### config.mk
export PLATFORM = ihp-sg13g2
export DESIGN_NAME = escalonador_tempo
export DESIGN_NICKNAME = d
export VERILOG_FILES = /design/src/rtl/escalonador_tempo.sv
export SDC_FILE = /design/constraint.sdc
export NUM_CORES = 1
export LEC_CHECK = 0
export BUFFER_PORTS_ARGS = -buffer_cell sg13g2_buf_2
export CORE_AREA = 20 20 83 86
export DETAILED_ROUTE_END_ITERATION = 16
export DIE_AREA = 0 0 103 106
export HOLD_SLACK_MARGIN = 0.02
export PLACE_DENSITY = 0.7
export SETUP_SLACK_MARGIN = 0.2
export SYNTH_ARGS = -nofsm -noshare
export SYNTH_HDL_FRONTEND = slang
export SYNTH_SLANG_ARGS = --single-unit
### constraint.sdc
create_clock -name clk -period 1.2 [get_ports clk]
set_clock_uncertainty 0.1 [all_clocks]
set_input_delay 0.06 -clock clk [delete_from_list [all_inputs] [get_ports clk]]
set_output_delay 0.06 -clock clk [all_outputs]
set_load 0.05 [all_outputs]
### src/rtl/escalonador_tempo.sv
// escalonador_tempo: round-robin owner of a shared seconds countdown timer.
// Synchronizes the 1 Hz square wave into the system clock domain, converts
// each rising edge into a one-cycle tick, and grants the timer to one of
// three requesters for a 1/2/4/8 tick interval, pulsing done on expiry.
//
//   state  | meaning
//   IDLE   | timer free; arbitrate pending requests round-robin
//   RUN    | timer owned by requester last_q; counting ticks down
//   DONE   | single cycle; done[last_q] pulses, no new grant issued
module escalonador_tempo #(
  parameter int N_REQ = 3  // the wrap-around arithmetic below assumes exactly 3
) (
  input  logic               clk,
  input  logic               rst_n,
  input  logic               clk_1s,
  input  logic [N_REQ-1:0]   req,
  input  logic [2*N_REQ-1:0] dur_sel,
  output logic [N_REQ-1:0]   gnt,
  output logic               busy,
  output logic [N_REQ-1:0]   done,
  output logic [3:0]         remaining
);

  typedef enum logic [1:0] {
    S_IDLE = 2'd0,
    S_RUN  = 2'd1,
    S_DONE = 2'd2
  } state_t;

  state_t      state_q, state_d;
  logic [1:0]  last_q, last_d;
  logic [3:0]  rem_q, rem_d;
  // sync_q[0] = first sync flop, [1] = second sync flop, [2] = previous value
  logic [2:0]  sync_q, sync_d;
  logic        tick;

  logic        win_vld;
  logic [1:0]  win_idx;
  logic [2:0]  rr_sum;
  logic [1:0]  rr_cand;
  logic [2:0]  last_oh;

  // Duration code to tick count: 00=2, 01=4, 10=8, 11=1.
  function automatic logic [3:0] dur_secs(input logic [1:0] code);
    case (code)
      2'b00:   return 4'd2;
      2'b01:   return 4'd4;
      2'b10:   return 4'd8;
      default: return 4'd1;
    endcase
  endfunction

  // Shift the async 1 Hz wave through the synchronizer and edge-detect flop.
  always_comb begin
    sync_d = {sync_q[1:0], clk_1s};
  end

  assign tick = sync_q[1] & ~sync_q[2];

  // Round-robin search starting after the previous winner: last+1, last+2, last.
  always_comb begin
    win_vld = 1'b0;
    win_idx = last_q;
    rr_sum  = 3'd0;
    rr_cand = 2'd0;
    for (int i = 1; i <= 3; i++) begin
      rr_sum  = {1'b0, last_q} + 3'(i);
      rr_cand = (rr_sum >= 3'd3) ? 2'(rr_sum - 3'd3) : rr_sum[1:0];
      if (!win_vld && req[rr_cand]) begin
        win_vld = 1'b1;
        win_idx = rr_cand;
      end
    end
  end

  // Next-state logic: grant in IDLE, count ticks (abort has priority) in RUN.
  always_comb begin
    state_d = state_q;
    last_d  = last_q;
    rem_d   = rem_q;
    case (state_q)
      S_IDLE: begin
        rem_d = 4'd0;
        if (win_vld) begin
          state_d = S_RUN;
          last_d  = win_idx;
          rem_d   = dur_secs(dur_sel[{win_idx, 1'b0} +: 2]);
        end
      end
      S_RUN: begin
        if (!req[last_q]) begin
          state_d = S_IDLE;
          rem_d   = 4'd0;
        end else if (tick) begin
          if (rem_q <= 4'd1) begin
            state_d = S_DONE;
            rem_d   = 4'd0;
          end else begin
            rem_d = rem_q - 4'd1;
          end
        end
      end
      S_DONE: begin
        state_d = S_IDLE;
        rem_d   = 4'd0;
      end
      default: begin
        state_d = S_IDLE;
        rem_d   = 4'd0;
      end
    endcase
  end

  // State, owner, countdown and synchronizer registers; sync chain resets high
  // so a wave already high at reset release does not produce a tick.
  always_ff @(posedge clk or negedge rst_n) begin
    if (!rst_n) begin
      state_q <= S_IDLE;
      last_q  <= 2'd2;
      rem_q   <= 4'd0;
      sync_q  <= 3'b111;
    end else begin
      state_q <= state_d;
      last_q  <= last_d;
      rem_q   <= rem_d;
      sync_q  <= sync_d;
    end
  end

  // Outputs decode straight from registered state and owner.
  always_comb begin
    last_oh   = 3'b001 << last_q;
    gnt       = (state_q == S_RUN)  ? last_oh : 3'b000;
    done      = (state_q == S_DONE) ? last_oh : 3'b000;
    busy      = (state_q != S_IDLE);
    remaining = rem_q;
  end

endmodule

### ihp-sg13g2_excerpts/config.mk
# From ihp-sg13g2/config.mk (excerpt)
# A value set with ?= is a default, which the design's own settings replace.
export DONT_USE_CELLS += \
sg13g2_lgcp_1 \
sg13g2_sighold \
sg13g2_slgcp_1 \
sg13g2_dfrbp_2
export IO_PLACER_V ?= Metal2
export IO_PLACER_H ?= Metal3
export MIN_ROUTING_LAYER    ?= Metal2
export MAX_ROUTING_LAYER    ?= Metal5
### ihp-sg13g2_excerpts/tech.lef
# From ihp-sg13g2/lef/sg13g2_tech.lef (excerpt)
LAYER Metal2
  TYPE ROUTING ;
  DIRECTION VERTICAL ;
  PITCH 0.48 ;
  WIDTH 0.20 ;
END Metal2
LAYER Metal3
  TYPE ROUTING ;
  DIRECTION HORIZONTAL ;
  PITCH 0.42 ;
  WIDTH 0.20 ;
END Metal3
LAYER Metal4
  TYPE ROUTING ;
  DIRECTION VERTICAL ;
  PITCH 0.48 ;
  WIDTH 0.20 ;
END Metal4
LAYER Metal5
  TYPE ROUTING ;
  DIRECTION HORIZONTAL ;
  PITCH 0.42 ;
  WIDTH 0.20 ;
END Metal5
# From ihp-sg13g2/lef/sg13g2_stdcell.lef (excerpt)
SITE CoreSite
  CLASS CORE ;
  SIZE 0.48 BY 3.78 ;
END CoreSite
### ihp-sg13g2_excerpts/setRC.tcl
# From ihp-sg13g2/setRC.tcl (excerpt)
# Resistance in kohm and capacitance in pF, per um of wire. Final timing uses extracted values instead.
set_layer_rc -layer Metal2 -resistance 2.53519E-03 -capacitance 1.69121E-04
set_layer_rc -layer Metal3 -resistance 1.54329E-03 -capacitance 1.82832E-04
set_layer_rc -layer Metal4 -resistance 6.31424E-04 -capacitance 1.66454E-04
set_layer_rc -layer Metal5 -resistance 6.84051E-04 -capacitance 8.57431E-05
set_wire_rc -signal -resistance 2.07259E-03 -capacitance 1.73072E-04
set_wire_rc -clock -resistance 2.48603E-03 -capacitance 1.44812E-04
### ihp-sg13g2_excerpts/cells.lib
/* An excerpt, not the whole library; the values are those that the flow read. It holds, for a
   selection of cell families, the type with the most total area after synthesis of the first run.
   Some cells of the worst setup path after layout of the first run are included. Some of that
   path's arcs have their delay table, with only the index points near the path's slews and loads.
   Of an arc's conditions, only those that set its delay on the path are kept. Further tables are
   examples, with their first few index points only. Everything else is left out. */
/* ihp-sg13g2/lib/sg13g2_stdcell_typ_1p20V_25C.lib */
library (sg13g2_stdcell_typ_1p20V_25C) {
  delay_model : table_lookup;
  capacitive_load_unit (1,pf);
  leakage_power_unit : "1pW";
  time_unit : "1ns";
  voltage_unit : "1V";
  nom_temperature : 25;
  nom_voltage : 1.2;
  operating_conditions (sg13g2_stdcell_typ_1p20V_25C) {
    process : 1;
    temperature : 25;
    voltage : 1.2;
  }
  power_lut_template (POWER_7x7ds1) {
    variable_1 : input_transition_time;
    variable_2 : total_output_net_capacitance;
  }
  lu_table_template (TIMING_DELAY_7x7ds1) {
    variable_1 : input_net_transition;
    variable_2 : total_output_net_capacitance;
  }
  power_lut_template (passive_POWER_7x1ds1) {
    variable_1 : input_transition_time;
  }
  cell (sg13g2_a221oi_1) {
    area : 14.5152;
    pin (Y) {
      direction : "output";
      function : "!((A1*A2)+(B1*B2)+C1)";
      timing () {
        related_pin : "A1";
        timing_sense : negative_unate;
        timing_type : combinational;
        when : "(A2 * B1 * !B2 * !C1)";
        cell_rise (TIMING_DELAY_7x7ds1) {
          index_1 ("0.0186, 0.0966");
          index_2 ("0.001, 0.0234");
          values ( \
            "0.10679, 0.30735", \
            "0.135137, 0.3378" \
          );
        }
      }
    }
    pin (A1) {
      direction : "input";
      capacitance : 0.00296655;
    }
    pin (A2) {
      direction : "input";
      capacitance : 0.00300247;
    }
    pin (B1) {
      direction : "input";
      capacitance : 0.00292453;
    }
    pin (B2) {
      direction : "input";
      capacitance : 0.00302059;
    }
    pin (C1) {
      direction : "input";
      capacitance : 0.0028559;
    }
  }
  cell (sg13g2_and3_1) {
    area : 12.7008;
    pin (X) {
      direction : "output";
      function : "(A*B*C)";
      timing () {
        related_pin : "B";
        timing_sense : positive_unate;
        timing_type : combinational;
        cell_fall (TIMING_DELAY_7x7ds1) {
          index_1 ("0.0186, 0.0966");
          index_2 ("0.001, 0.0234");
          values ( \
            "0.0656577, 0.1233", \
            "0.102498, 0.161188" \
          );
        }
      }
    }
    pin (A) {
      direction : "input";
      capacitance : 0.00253572;
    }
    pin (B) {
      direction : "input";
      capacitance : 0.00251441;
    }
    pin (C) {
      direction : "input";
      capacitance : 0.00252248;
    }
  }
  cell (sg13g2_dfrbpq_1) {
    area : 48.9888;
    cell_leakage_power : 510.516;
    pin (Q) {
      direction : "output";
      function : "IQ";
    }
    pin (CLK) {
      direction : "input";
      capacitance : 0.00276968;
      internal_power () {
        rise_power (passive_POWER_7x1ds1) {
          index_1 ("0.0186, 0.0966");
          values ( \
            "0.0110468, 0.0106605" \
          );
        }
      }
    }
    pin (D) {
      direction : "input";
      capacitance : 0.00141962;
    }
    pin (RESET_B) {
      direction : "input";
      capacitance : 0.00508666;
    }
    ff (IQ,IQN) {
      clear : "RESET_B'";
      clocked_on : "CLK";
      next_state : "D";
    }
  }
  cell (sg13g2_dfrbpq_2) {
    area : 50.8032;
    pin (Q) {
      direction : "output";
      function : "IQ";
      timing () {
        related_pin : "CLK";
        timing_sense : non_unate;
        timing_type : rising_edge;
        cell_fall (TIMING_DELAY_7x7ds1) {
          index_1 ("0.0186, 0.0966");
          index_2 ("0.001, 0.0468");
          values ( \
            "0.166796, 0.229169", \
            "0.204373, 0.266674" \
          );
        }
      }
    }
    pin (CLK) {
      direction : "input";
      capacitance : 0.00277906;
    }
    pin (D) {
      direction : "input";
      capacitance : 0.00142328;
    }
    pin (RESET_B) {
      direction : "input";
      capacitance : 0.00513072;
    }
    ff (IQ,IQN) {
      clear : "RESET_B'";
      clocked_on : "CLK";
      next_state : "D";
    }
  }
  cell (sg13g2_nor2_1) {
    area : 7.2576;
    cell_leakage_power : 82.9235;
    pin (Y) {
      direction : "output";
      function : "!(A+B)";
      timing () {
        related_pin : "B";
        timing_sense : negative_unate;
        timing_type : combinational;
        cell_fall (TIMING_DELAY_7x7ds1) {
          index_1 ("0.0186, 0.0966, 0.174, 0.3294");
          index_2 ("0.001, 0.0234");
          values ( \
            "0.0219387, 0.0737406", \
            "0.0431965, 0.119781", \
            "0.0545436, 0.154157", \
            "0.0688692, 0.205559" \
          );
        }
      }
      internal_power () {
        related_pin : "B";
        rise_power (POWER_7x7ds1) {
          index_1 ("0.0186, 0.0966");
          index_2 ("0.001, 0.0234");
          values ( \
            "0.00214703, 0.00254861", \
            "0.00206685, 0.00230515" \
          );
        }
      }
    }
    pin (A) {
      direction : "input";
      capacitance : 0.00304068;
    }
    pin (B) {
      direction : "input";
      capacitance : 0.00291906;
    }
  }
  cell (sg13g2_o21ai_1) {
    area : 9.072;
    cell_leakage_power : 126.64;
    pin (Y) {
      direction : "output";
      function : "!((A1+A2)*B1)";
    }
    pin (A1) {
      direction : "input";
      capacitance : 0.00337155;
    }
    pin (A2) {
      direction : "input";
      capacitance : 0.0033406;
    }
    pin (B1) {
      direction : "input";
      capacitance : 0.00320963;
    }
  }
  cell (sg13g2_or4_1) {
    area : 14.5152;
    pin (X) {
      direction : "output";
      function : "(A+B+C+D)";
      timing () {
        related_pin : "D";
        timing_sense : positive_unate;
        timing_type : combinational;
        cell_fall (TIMING_DELAY_7x7ds1) {
          index_1 ("0.0186, 0.0966");
          index_2 ("0.001, 0.0234");
          values ( \
            "0.140717, 0.227439", \
            "0.166576, 0.253652" \
          );
        }
      }
    }
    pin (A) {
      direction : "input";
      capacitance : 0.00258785;
    }
    pin (B) {
      direction : "input";
      capacitance : 0.00249715;
    }
    pin (C) {
      direction : "input";
      capacitance : 0.00246439;
    }
    pin (D) {
      direction : "input";
      capacitance : 0.00238229;
    }
  }
}
# Cells and area after synthesis of the first run, for the excerpt's cell types
[synth_cells_by_type]
columns = ["lib_cell", "count", "area_um2"]
rows = [
  ["dfrbpq_1", 11, 538.9],
  ["nor2_1", 16, 116.1],
  ["o21ai_1", 11, 99.8],
  ["a221oi_1", 3, 43.5],
  ["or4_1", 2, 29.0],
  ["and3_1", 1, 12.7],
  ["other types (17)", 53, 551.5],
  ["total", 97, 1391.6],
]

# Worst setup path after layout of the first run, arc by arc
# Extracted parasitics: loads include the wires, and delays are computed at the effective capacitance, not at the whole load.
[layout_launch]
path_type = "register to register"
launch_clk_at_ns = 0.1611
[layout_path_arcs]
columns = ["lib_cell", "arc", "edge_in_out", "wire_delay_in_ns", "in_slew_ns", "load_pF", "arc_delay_ns", "out_arrival_ns"]
rows = [
  ["dfrbpq_2", "CLK->Q", "rise->fall", 0.0000, 0.0612, 0.0307, 0.2275, 0.3886],
  ["nand2b_2", "A_N->Y", "fall->fall", 0.0003, 0.0594, 0.0144, 0.1346, 0.5236],
  ["and3_1", "B->X", "fall->fall", 0.0002, 0.0627, 0.0067, 0.1013, 0.6250],
  ["a221oi_1", "A1->Y", "fall->rise", 0.0001, 0.0326, 0.0054, 0.1510, 0.7761],
  ["nor2_1", "B->Y", "rise->fall", 0.0001, 0.1340, 0.0081, 0.0764, 0.8526],
  ["or4_1", "D->X", "fall->fall", 0.0001, 0.0519, 0.0101, 0.1869, 1.0395],
  ["o21ai_1", "A1->Y", "fall->rise", 0.0001, 0.0631, 0.0022, 0.0917, 1.1313],
]
[layout_capture]
t_arrival_ns = 1.1313
required_time_ns = 1.1408
slack_ns = 0.0095

==> impl_metrics.py, run 1 <==
metrics = {
    "floorplan": {
        "nWellTaps": 0,
        "area_of_the_core_um2": 3774,
        "die_w_um": 103,
        "chipHeight_um": 106,
        "top_level_ports": 23,
        "initial_core_util": 0.3688,
        "placementRows": 16,
        "dieArea_um2": 10920,
    },
    "clock_network": {
        "clock_tree.buffer_depth": 2,
        "insertion_delay_ns": 0.16,
        "ctsRootBufferMaster": "buf_2",
        "cts.clk_slew.worst_paths_ns": 0.06,
        "number_of_levels_in_the_clock_h_tree": 1,
        "tritoncts": "done",
        "cts.sinks": 11,
        "cts_buffers": 3,
    },
    "placement": {
        "hpwlAfterDp_um": 2235,
        "placed_cells": 125,
        "gpl.final_weighted_congestion": 0.5315,
        "pre_cts_slack_ns": -0.07861,
        "port_buffers": 22,
        "place_area_um2": 1568,
    },
    "setup_path": {
        "worst-path-max-fanout": 7,
        "data_required_critical_path_ns": 1.14,
        "timing.critical_path.buf_inv": 0,
        "cp-start-kind": "flip-flop",
        "crit_path_start": "last_q[0]",
        "worst_r2r_endpoint": "remaining[1]",
        "worst_setup_path_end_kind": "flip-flop",
        "worstSetupEndpoint": "remaining[1]",
        "cp.arrival_ns": 1.13,
        "cp_slowest_stage_delay_ns": 0.23,
        "timing.critical_path.slowest_stage_cell": "dfrbpq_2",
        "cp_cell_sequence": "nand2b_2 > and3_1 > a221oi_1 > nor2_1 > or4_1 > o21ai_1",
        "r2r_slack_ns": 0.01,
        "cp_top_family": "simple AND/OR/NAND/NOR gates",
        "critical_path_stages": 6,
        "critical_path_class": "flip-flop to flip-flop",
        "worstReg2RegStart": "last_q[0]",
        "r2r.worst_path.cells": 6,
    },
    "timing": {
        "finalCriticalPeriod_ns": 1.190,
        "final.period_utilization": 0.9921,
        "max_fanout_violation_count": 0,
        "maxClockFrequency_ghz": 0.8400,
        "report.final.hold_viol_count": 0,
        "hold-worst-slack_ns": 0.06364,
        "finalSetupViolCount": 0,
        "finalMaxSlewViolations": 0,
        "relSlewSlack": 0.9253,
        "setup_repair_after_global_routing_missed_its_margin": "true",
        "timing.final.ws_setup_ns": 0.009507,
        "timing_worst_slew_pin_value_ns": 0.1872,
    },
    "synthesis": {
        "post_synth_inst_count": 97,
        "synth_cell_types": 23,
        "ys_warn_count": 1,
        "synthDominantCellAreaShare": 0.3872,
        "syn-cell-area_um2": 1392,
        "synth_sequential_area_ratio": 0.3872,
        "post_synth_main_area_contributors": "dfrbpq_1 (39%), nor2_1 (8.3%), o21ai_1 (7.2%)",
        "synth.avg_cell_area_um2": 14.35,
        "synthDominantAreaCellType": "dfrbpq_1",
        "synthesis.nets": 109,
        "synth.most_common_cell": "nor2_1",
        "yosys_register_bits": 11,
        "synthFlopType": "dfrbpq_1",
        "synth_commonest_cells": "nor2_1 (16), dfrbpq_1 (11), o21ai_1 (11)",
    },
    "global_routing": {
        "initial_antenna_violation_count": 0,
        "gr-usage-all-layers": 0.03757,
        "grt_first_pass_wirelength_um": 4665,
        "grt.overflow.total": 0,
        "grt_pass1_vias": 775,
        "grt_max_degree": 9,
    },
    "final_layout": {
        "nets": 156,
        "layout-drive-gt1-share": 0.3427,
        "finish.cell_count_without_fillers": 143,
        "multi_input_area_um2": 772.9,
        "register_area_um2": 542.5,
        "filler_cell_count": 235,
        "diodes": 0,
        "finalInstanceArea_um2": 1883,
        "layout-area-overhead-vs-synth_pct": 35.33,
    },
    "power": {
        "netSwitchingFraction": 0.3845,
        "power_frac_clock": 0.064,
        "seq_power_share": 0.383,
        "total_switching_power_uw": 757.3,
        "power_density_nw_per_um2": 1046,
        "total_leakage_power_nw": 128.6,
        "power_report.internal_total_mw": 1.212,
        "power_frac_comb": 0.553,
        "vdd_drop_max_v": 0.005277,
    },
    "drt": {
        "totalWireLength_um": 2953,
        "via_to_cell_ratio": 5.636,
        "drtAntennaViolNets": 0,
        "drc": 0,
        "route.vias.total": 806,
        "detailedRoute.firstPassIterationCount": 4,
        "wl_per_cell_um": 20.65,
        "drt_iter0_markers": 32,
    },
    "job": {
        "max-cap-violations": 0,
    },
    "hold_path": {
        "timing.hold.worst.class": "input port to flip-flop",
    },
    "run_status": {
        "outcome": "finished clean",
    },
}
-- power groups by stage --
stage	Clock (mW)	Combinational [mW]	Sequential, mW
CTS	0.130	0.997	0.752
finish	0.126	1.09	0.754
floorplan	0	0.643	0.812
detailed placement	0	0.840	0.759
global route	0.141	1.18	0.770
global placement	0	0.833	0.754
-- what timing repair did --
action	4_1_cts	5_1_grt
endpoints found under the hold margin	6	0
hold buffers	2	0
setup buffers	6	6
pin swaps	6	9
endpoints found under the setup margin	13	14
resized for setup	23	8
-- through the flow --
step | total power, mW | setup TNS (ns) | util
global route | 2.088 | -0.2624 | 0.4990
detailed placement | 1.599 | -0.2750 | 0.4154
global placement | 1.587 | -0.2707 | 0.4154
finish | 1.970 | 0 | 0.4990
floorplan | 1.455 | 0 | -
CTS | 1.879 | 0 | 0.4745
-- state kept, by name (all words and copies together), names as in the netlist --
signal     cells
last_q         2
remaining      4
state_q        2
sync_q         3
-- layout make-up --
type,count,area share
flip-flops and latches,11,0.2881
clock buffers,3,0.01445
repair buffers,45,0.2582
inverters,9,0.02601
multi-input cells,74,0.4104
clock inverters,1,0.002890
-- worst min-delay path by stage --
stage          depth (start not counted)  slack (ns)        from            to
2_1_floorplan                          1        0.01      clk_1s     sync_q[0]
3_3_place_gp                           2        0.07      clk_1s     sync_q[0]
3_5_place_dp                           2        0.07      clk_1s     sync_q[0]
4_1_cts                                5        0.07  dur_sel[5]  remaining[3]
5_1_grt                                5        0.08  dur_sel[5]  remaining[0]
6_report                               5        0.06  dur_sel[5]  remaining[0]
-- logic make-up after synthesis --
family | synth area share
muxes | 0.03911
AOI/OAI and AO/OA | 0.1682
buffers and inverters | 0.1017
and+or+nand+nor | 0.3038
DFF | 0.3872
-- routing by layer --
| layer | up-vias | wire length, um | global-route usage |
|---|---|---|---|
| Metal5 | - | 0 | 0 |
| Metal2 | 359 | 1807 | 0.1094 |
| Metal4 | 0 | 65 | 0 |
| Metal1 | 431 | - | - |
| Metal3 | 16 | 1080 | 0.05003 |
-- cells in the final DEF (no fill, tap or decap), types with 3 or more instances in the layout --
master,n
buf_2,23
buf_1,16
o21ai_1,11
inv_1,10
nor2_1,10
dfrbpq_1,9
nor2_2,6
buf_8,6
nand2b_1,5
a21oi_1,4
nand2_1,3
nor2b_2,3
nand3_1,3
a221oi_1,3
mux2_1,3
nor3_1,3
-- worst register-to-register path, stage delays in order (launching register included) --
cell,delay [ns]
dfrbpq_2,0.23
nand2b_2,0.13
and3_1,0.10
a221oi_1,0.15
nor2_1,0.08
or4_1,0.19
o21ai_1,0.09
No activity file was read; power rests on OpenSTA's default activity.
==> run 2, diff against run 1 <==
Settings changed: CORE_AREA 20 20 83 86 to default, CORE_MARGIN from default to 20, CORE_UTILIZATION from default to 30, DIE_AREA 0 0 103 106 to default, PLACE_DENSITY 0.7 to 0.63.
==> impl_metrics.py, run 2 (synthesized netlist as in run 1, its figures left out) <==
metrics = {
    "placement": {
        "pre_cts_slack_ns": 0.004195,
        "placed_cells": 126,
        "place_area_um2": 1577,
        "hpwlAfterDp_um": 2295,
        "port_buffers": 22,
        "gpl.final_weighted_congestion": 0.5178,
    },
    "setup_path": {
        "cp.arrival_ns": 1.17,
        "timing.critical_path.buf_inv": 6,
        "crit_path_start": "last_q[0]",
        "cp_cell_sequence": "buf_1 > nand2_1 > nor2_1 > a221oi_1 > buf_2 > buf_1 > buf_1 > buf_1 > buf_1 > mux2_1",
        "worst_setup_path_end_kind": "flip-flop",
        "critical_path_stages": 10,
        "critical_path_class": "flip-flop to flip-flop",
        "cp-start-kind": "flip-flop",
        "timing.critical_path.slowest_stage_cell": "dfrbpq_2",
        "r2r.worst_path.cells": 10,
        "critical-path-top-cell-by-count": "buf_1",
        "cp_slowest_stage_delay_ns": 0.23,
        "worstReg2RegStart": "last_q[0]",
        "worst-path-max-fanout": 6,
        "data_required_critical_path_ns": 1.15,
        "cp_top_family": "buffers and inverters",
    },
    "clock_network": {
        "tritoncts": "done",
        "cts.sinks": 11,
        "cts.clk_slew.worst_paths_ns": 0.06,
        "clock_tree.buffer_depth": 2,
        "insertion_delay_ns": 0.16,
        "number_of_levels_in_the_clock_h_tree": 1,
        "cts_buffers": 3,
        "ctsRootBufferMaster": "buf_2",
    },
    "final_layout": {
        "filler_cell_count": 283,
        "diodes": 0,
        "layout-area-overhead-vs-synth_pct": 38.98,
        "nets": 162,
        "final_util": 0.4447,
        "multi_input_area_um2": 758.4,
        "layout-drive-gt1-share": 0.3557,
        "final_common_cell": "buf_2",
        "mostFrequentLayoutCells": "buf_2 (28), buf_1 (17), o21ai_1 (11), nor2_1 (9), dfrbpq_1 (9)",
        "register_area_um2": 542.5,
        "finalInstanceArea_um2": 1934,
        "finish.cell_count_without_fillers": 149,
        "largest_register_ffs": 4,
    },
    "timing": {
        "finalSetupViolCount": 3,
        "timing_worst_slew_pin_value_ns": 0.2049,
        "setup-tns-final_ns": -0.04595,
        "hold-worst-slack_ns": 0.09689,
        "max_fanout_violation_count": 0,
        "timing.final.ws_setup_ns": -0.02030,
        "finalMaxSlewViolations": 0,
        "setup_repair_after_global_routing_missed_its_margin": "true",
        "relSlewSlack": 0.9183,
        "finalCriticalPeriod_ns": 1.220,
        "report.final.hold_viol_count": 0,
        "maxClockFrequency_ghz": 0.8195,
        "final.period_utilization": 1.017,
    },
    "global_routing": {
        "gr-usage-all-layers": 0.03825,
        "grt_max_degree": 9,
        "grt.overflow.total": 0,
        "grt_first_pass_wirelength_um": 5155,
        "grt_pass1_vias": 837,
        "initial_antenna_violation_count": 0,
    },
    "drt": {
        "drtAntennaViolNets": 0,
        "via_to_cell_ratio": 5.611,
        "drt_iter0_markers": 69,
        "route.vias.total": 836,
        "wl_per_cell_um": 22.51,
        "detailedRoute.firstPassIterationCount": 4,
        "drc": 0,
        "totalWireLength_um": 3354,
    },
    "job": {
        "max-cap-violations": 0,
    },
    "hold_path": {
        "timing.hold.worst.class": "input port to flip-flop",
        "whs_path_depth": 5,
        "holdCritStartpoint": "dur_sel[5]",
    },
    "floorplan": {
        "chipHeight_um": 108.1,
        "area_of_the_core_um2": 4349,
        "die_w_um": 108.1,
        "initial_core_util": 0.3200,
        "placementRows": 17,
        "top_level_ports": 23,
        "nWellTaps": 0,
        "dieArea_um2": 11690,
    },
    "power": {
        "power_density_nw_per_um2": 1058,
        "total_leakage_power_nw": 161.5,
        "totalPowerFinal_mw": 2.046,
        "vdd_drop_max_v": 0.007972,
    },
    "run_status": {
        "violated_checks": "negative setup slack",
        "outcome": "complete, but fails checks",
    },
}
[run 2: cell count changes in the layout (fill, tap and decap cells not counted), sizes merged]
cell,delta
buf,+6
[run 2: worst register-to-register path, stage delays in order (launching register included)]
cell	delay (ns)
dfrbpq_2	0.23
buf_1	0.08
nand2_1	0.08
nor2_1	0.07
a221oi_1	0.05
buf_2	0.11
buf_1	0.07
buf_1	0.06
buf_1	0.06
buf_1	0.07
mux2_1	0.12
[run 2: layout make-up]
type / count / share of cell area
multi-input cells: 74 / 0.3921
repair buffers: 51 / 0.2833
flip-flops and latches: 11 / 0.2805
inverters: 9 / 0.02720
clock buffers: 3 / 0.01407
clock inverters: 1 / 0.002814
[run 2: final timing paths]
kind | endpoint | slack [ns]
max | last_q[0] | -0.02
min | remaining[3] | 0.1
max reg2reg | last_q[0] | -0.02
min reg2reg | sync_q[1] | 0.1
max in group asynchronous | state_q[1] | 0.38
min in group asynchronous | remaining[0] | 0.38
[run 2: metal layers]
metal | GRT usage | wire length, um | vias up
Metal1 | - | - | 441
Metal2 | 0.1125 | 1977 | 365
Metal3 | 0.04739 | 1218 | 30
Metal4 | 0.002427 | 159 | 0
Metal5 | 0 | 0 | -
[run 2: power breakdown]
group	switching, mW	internal, mW
clock network	0.0737	0.0524
logic	0.625	0.543
registers	0.0948	0.657
total	0.794	1.25
[run 2: repair_timing]
| item | 4_1_cts | 5_1_grt |
|---|---|---|
| endpoints found under the hold margin | 6 | 0 |
| endpoints found under the setup margin | 11 | 14 |
| pin swaps | 3 | 5 |
| gates resized for setup | 14 | 21 |
| hold buffers | 2 | 0 |
| gates cloned | 0 | 0 |
| setup buffers | 11 | 6 |
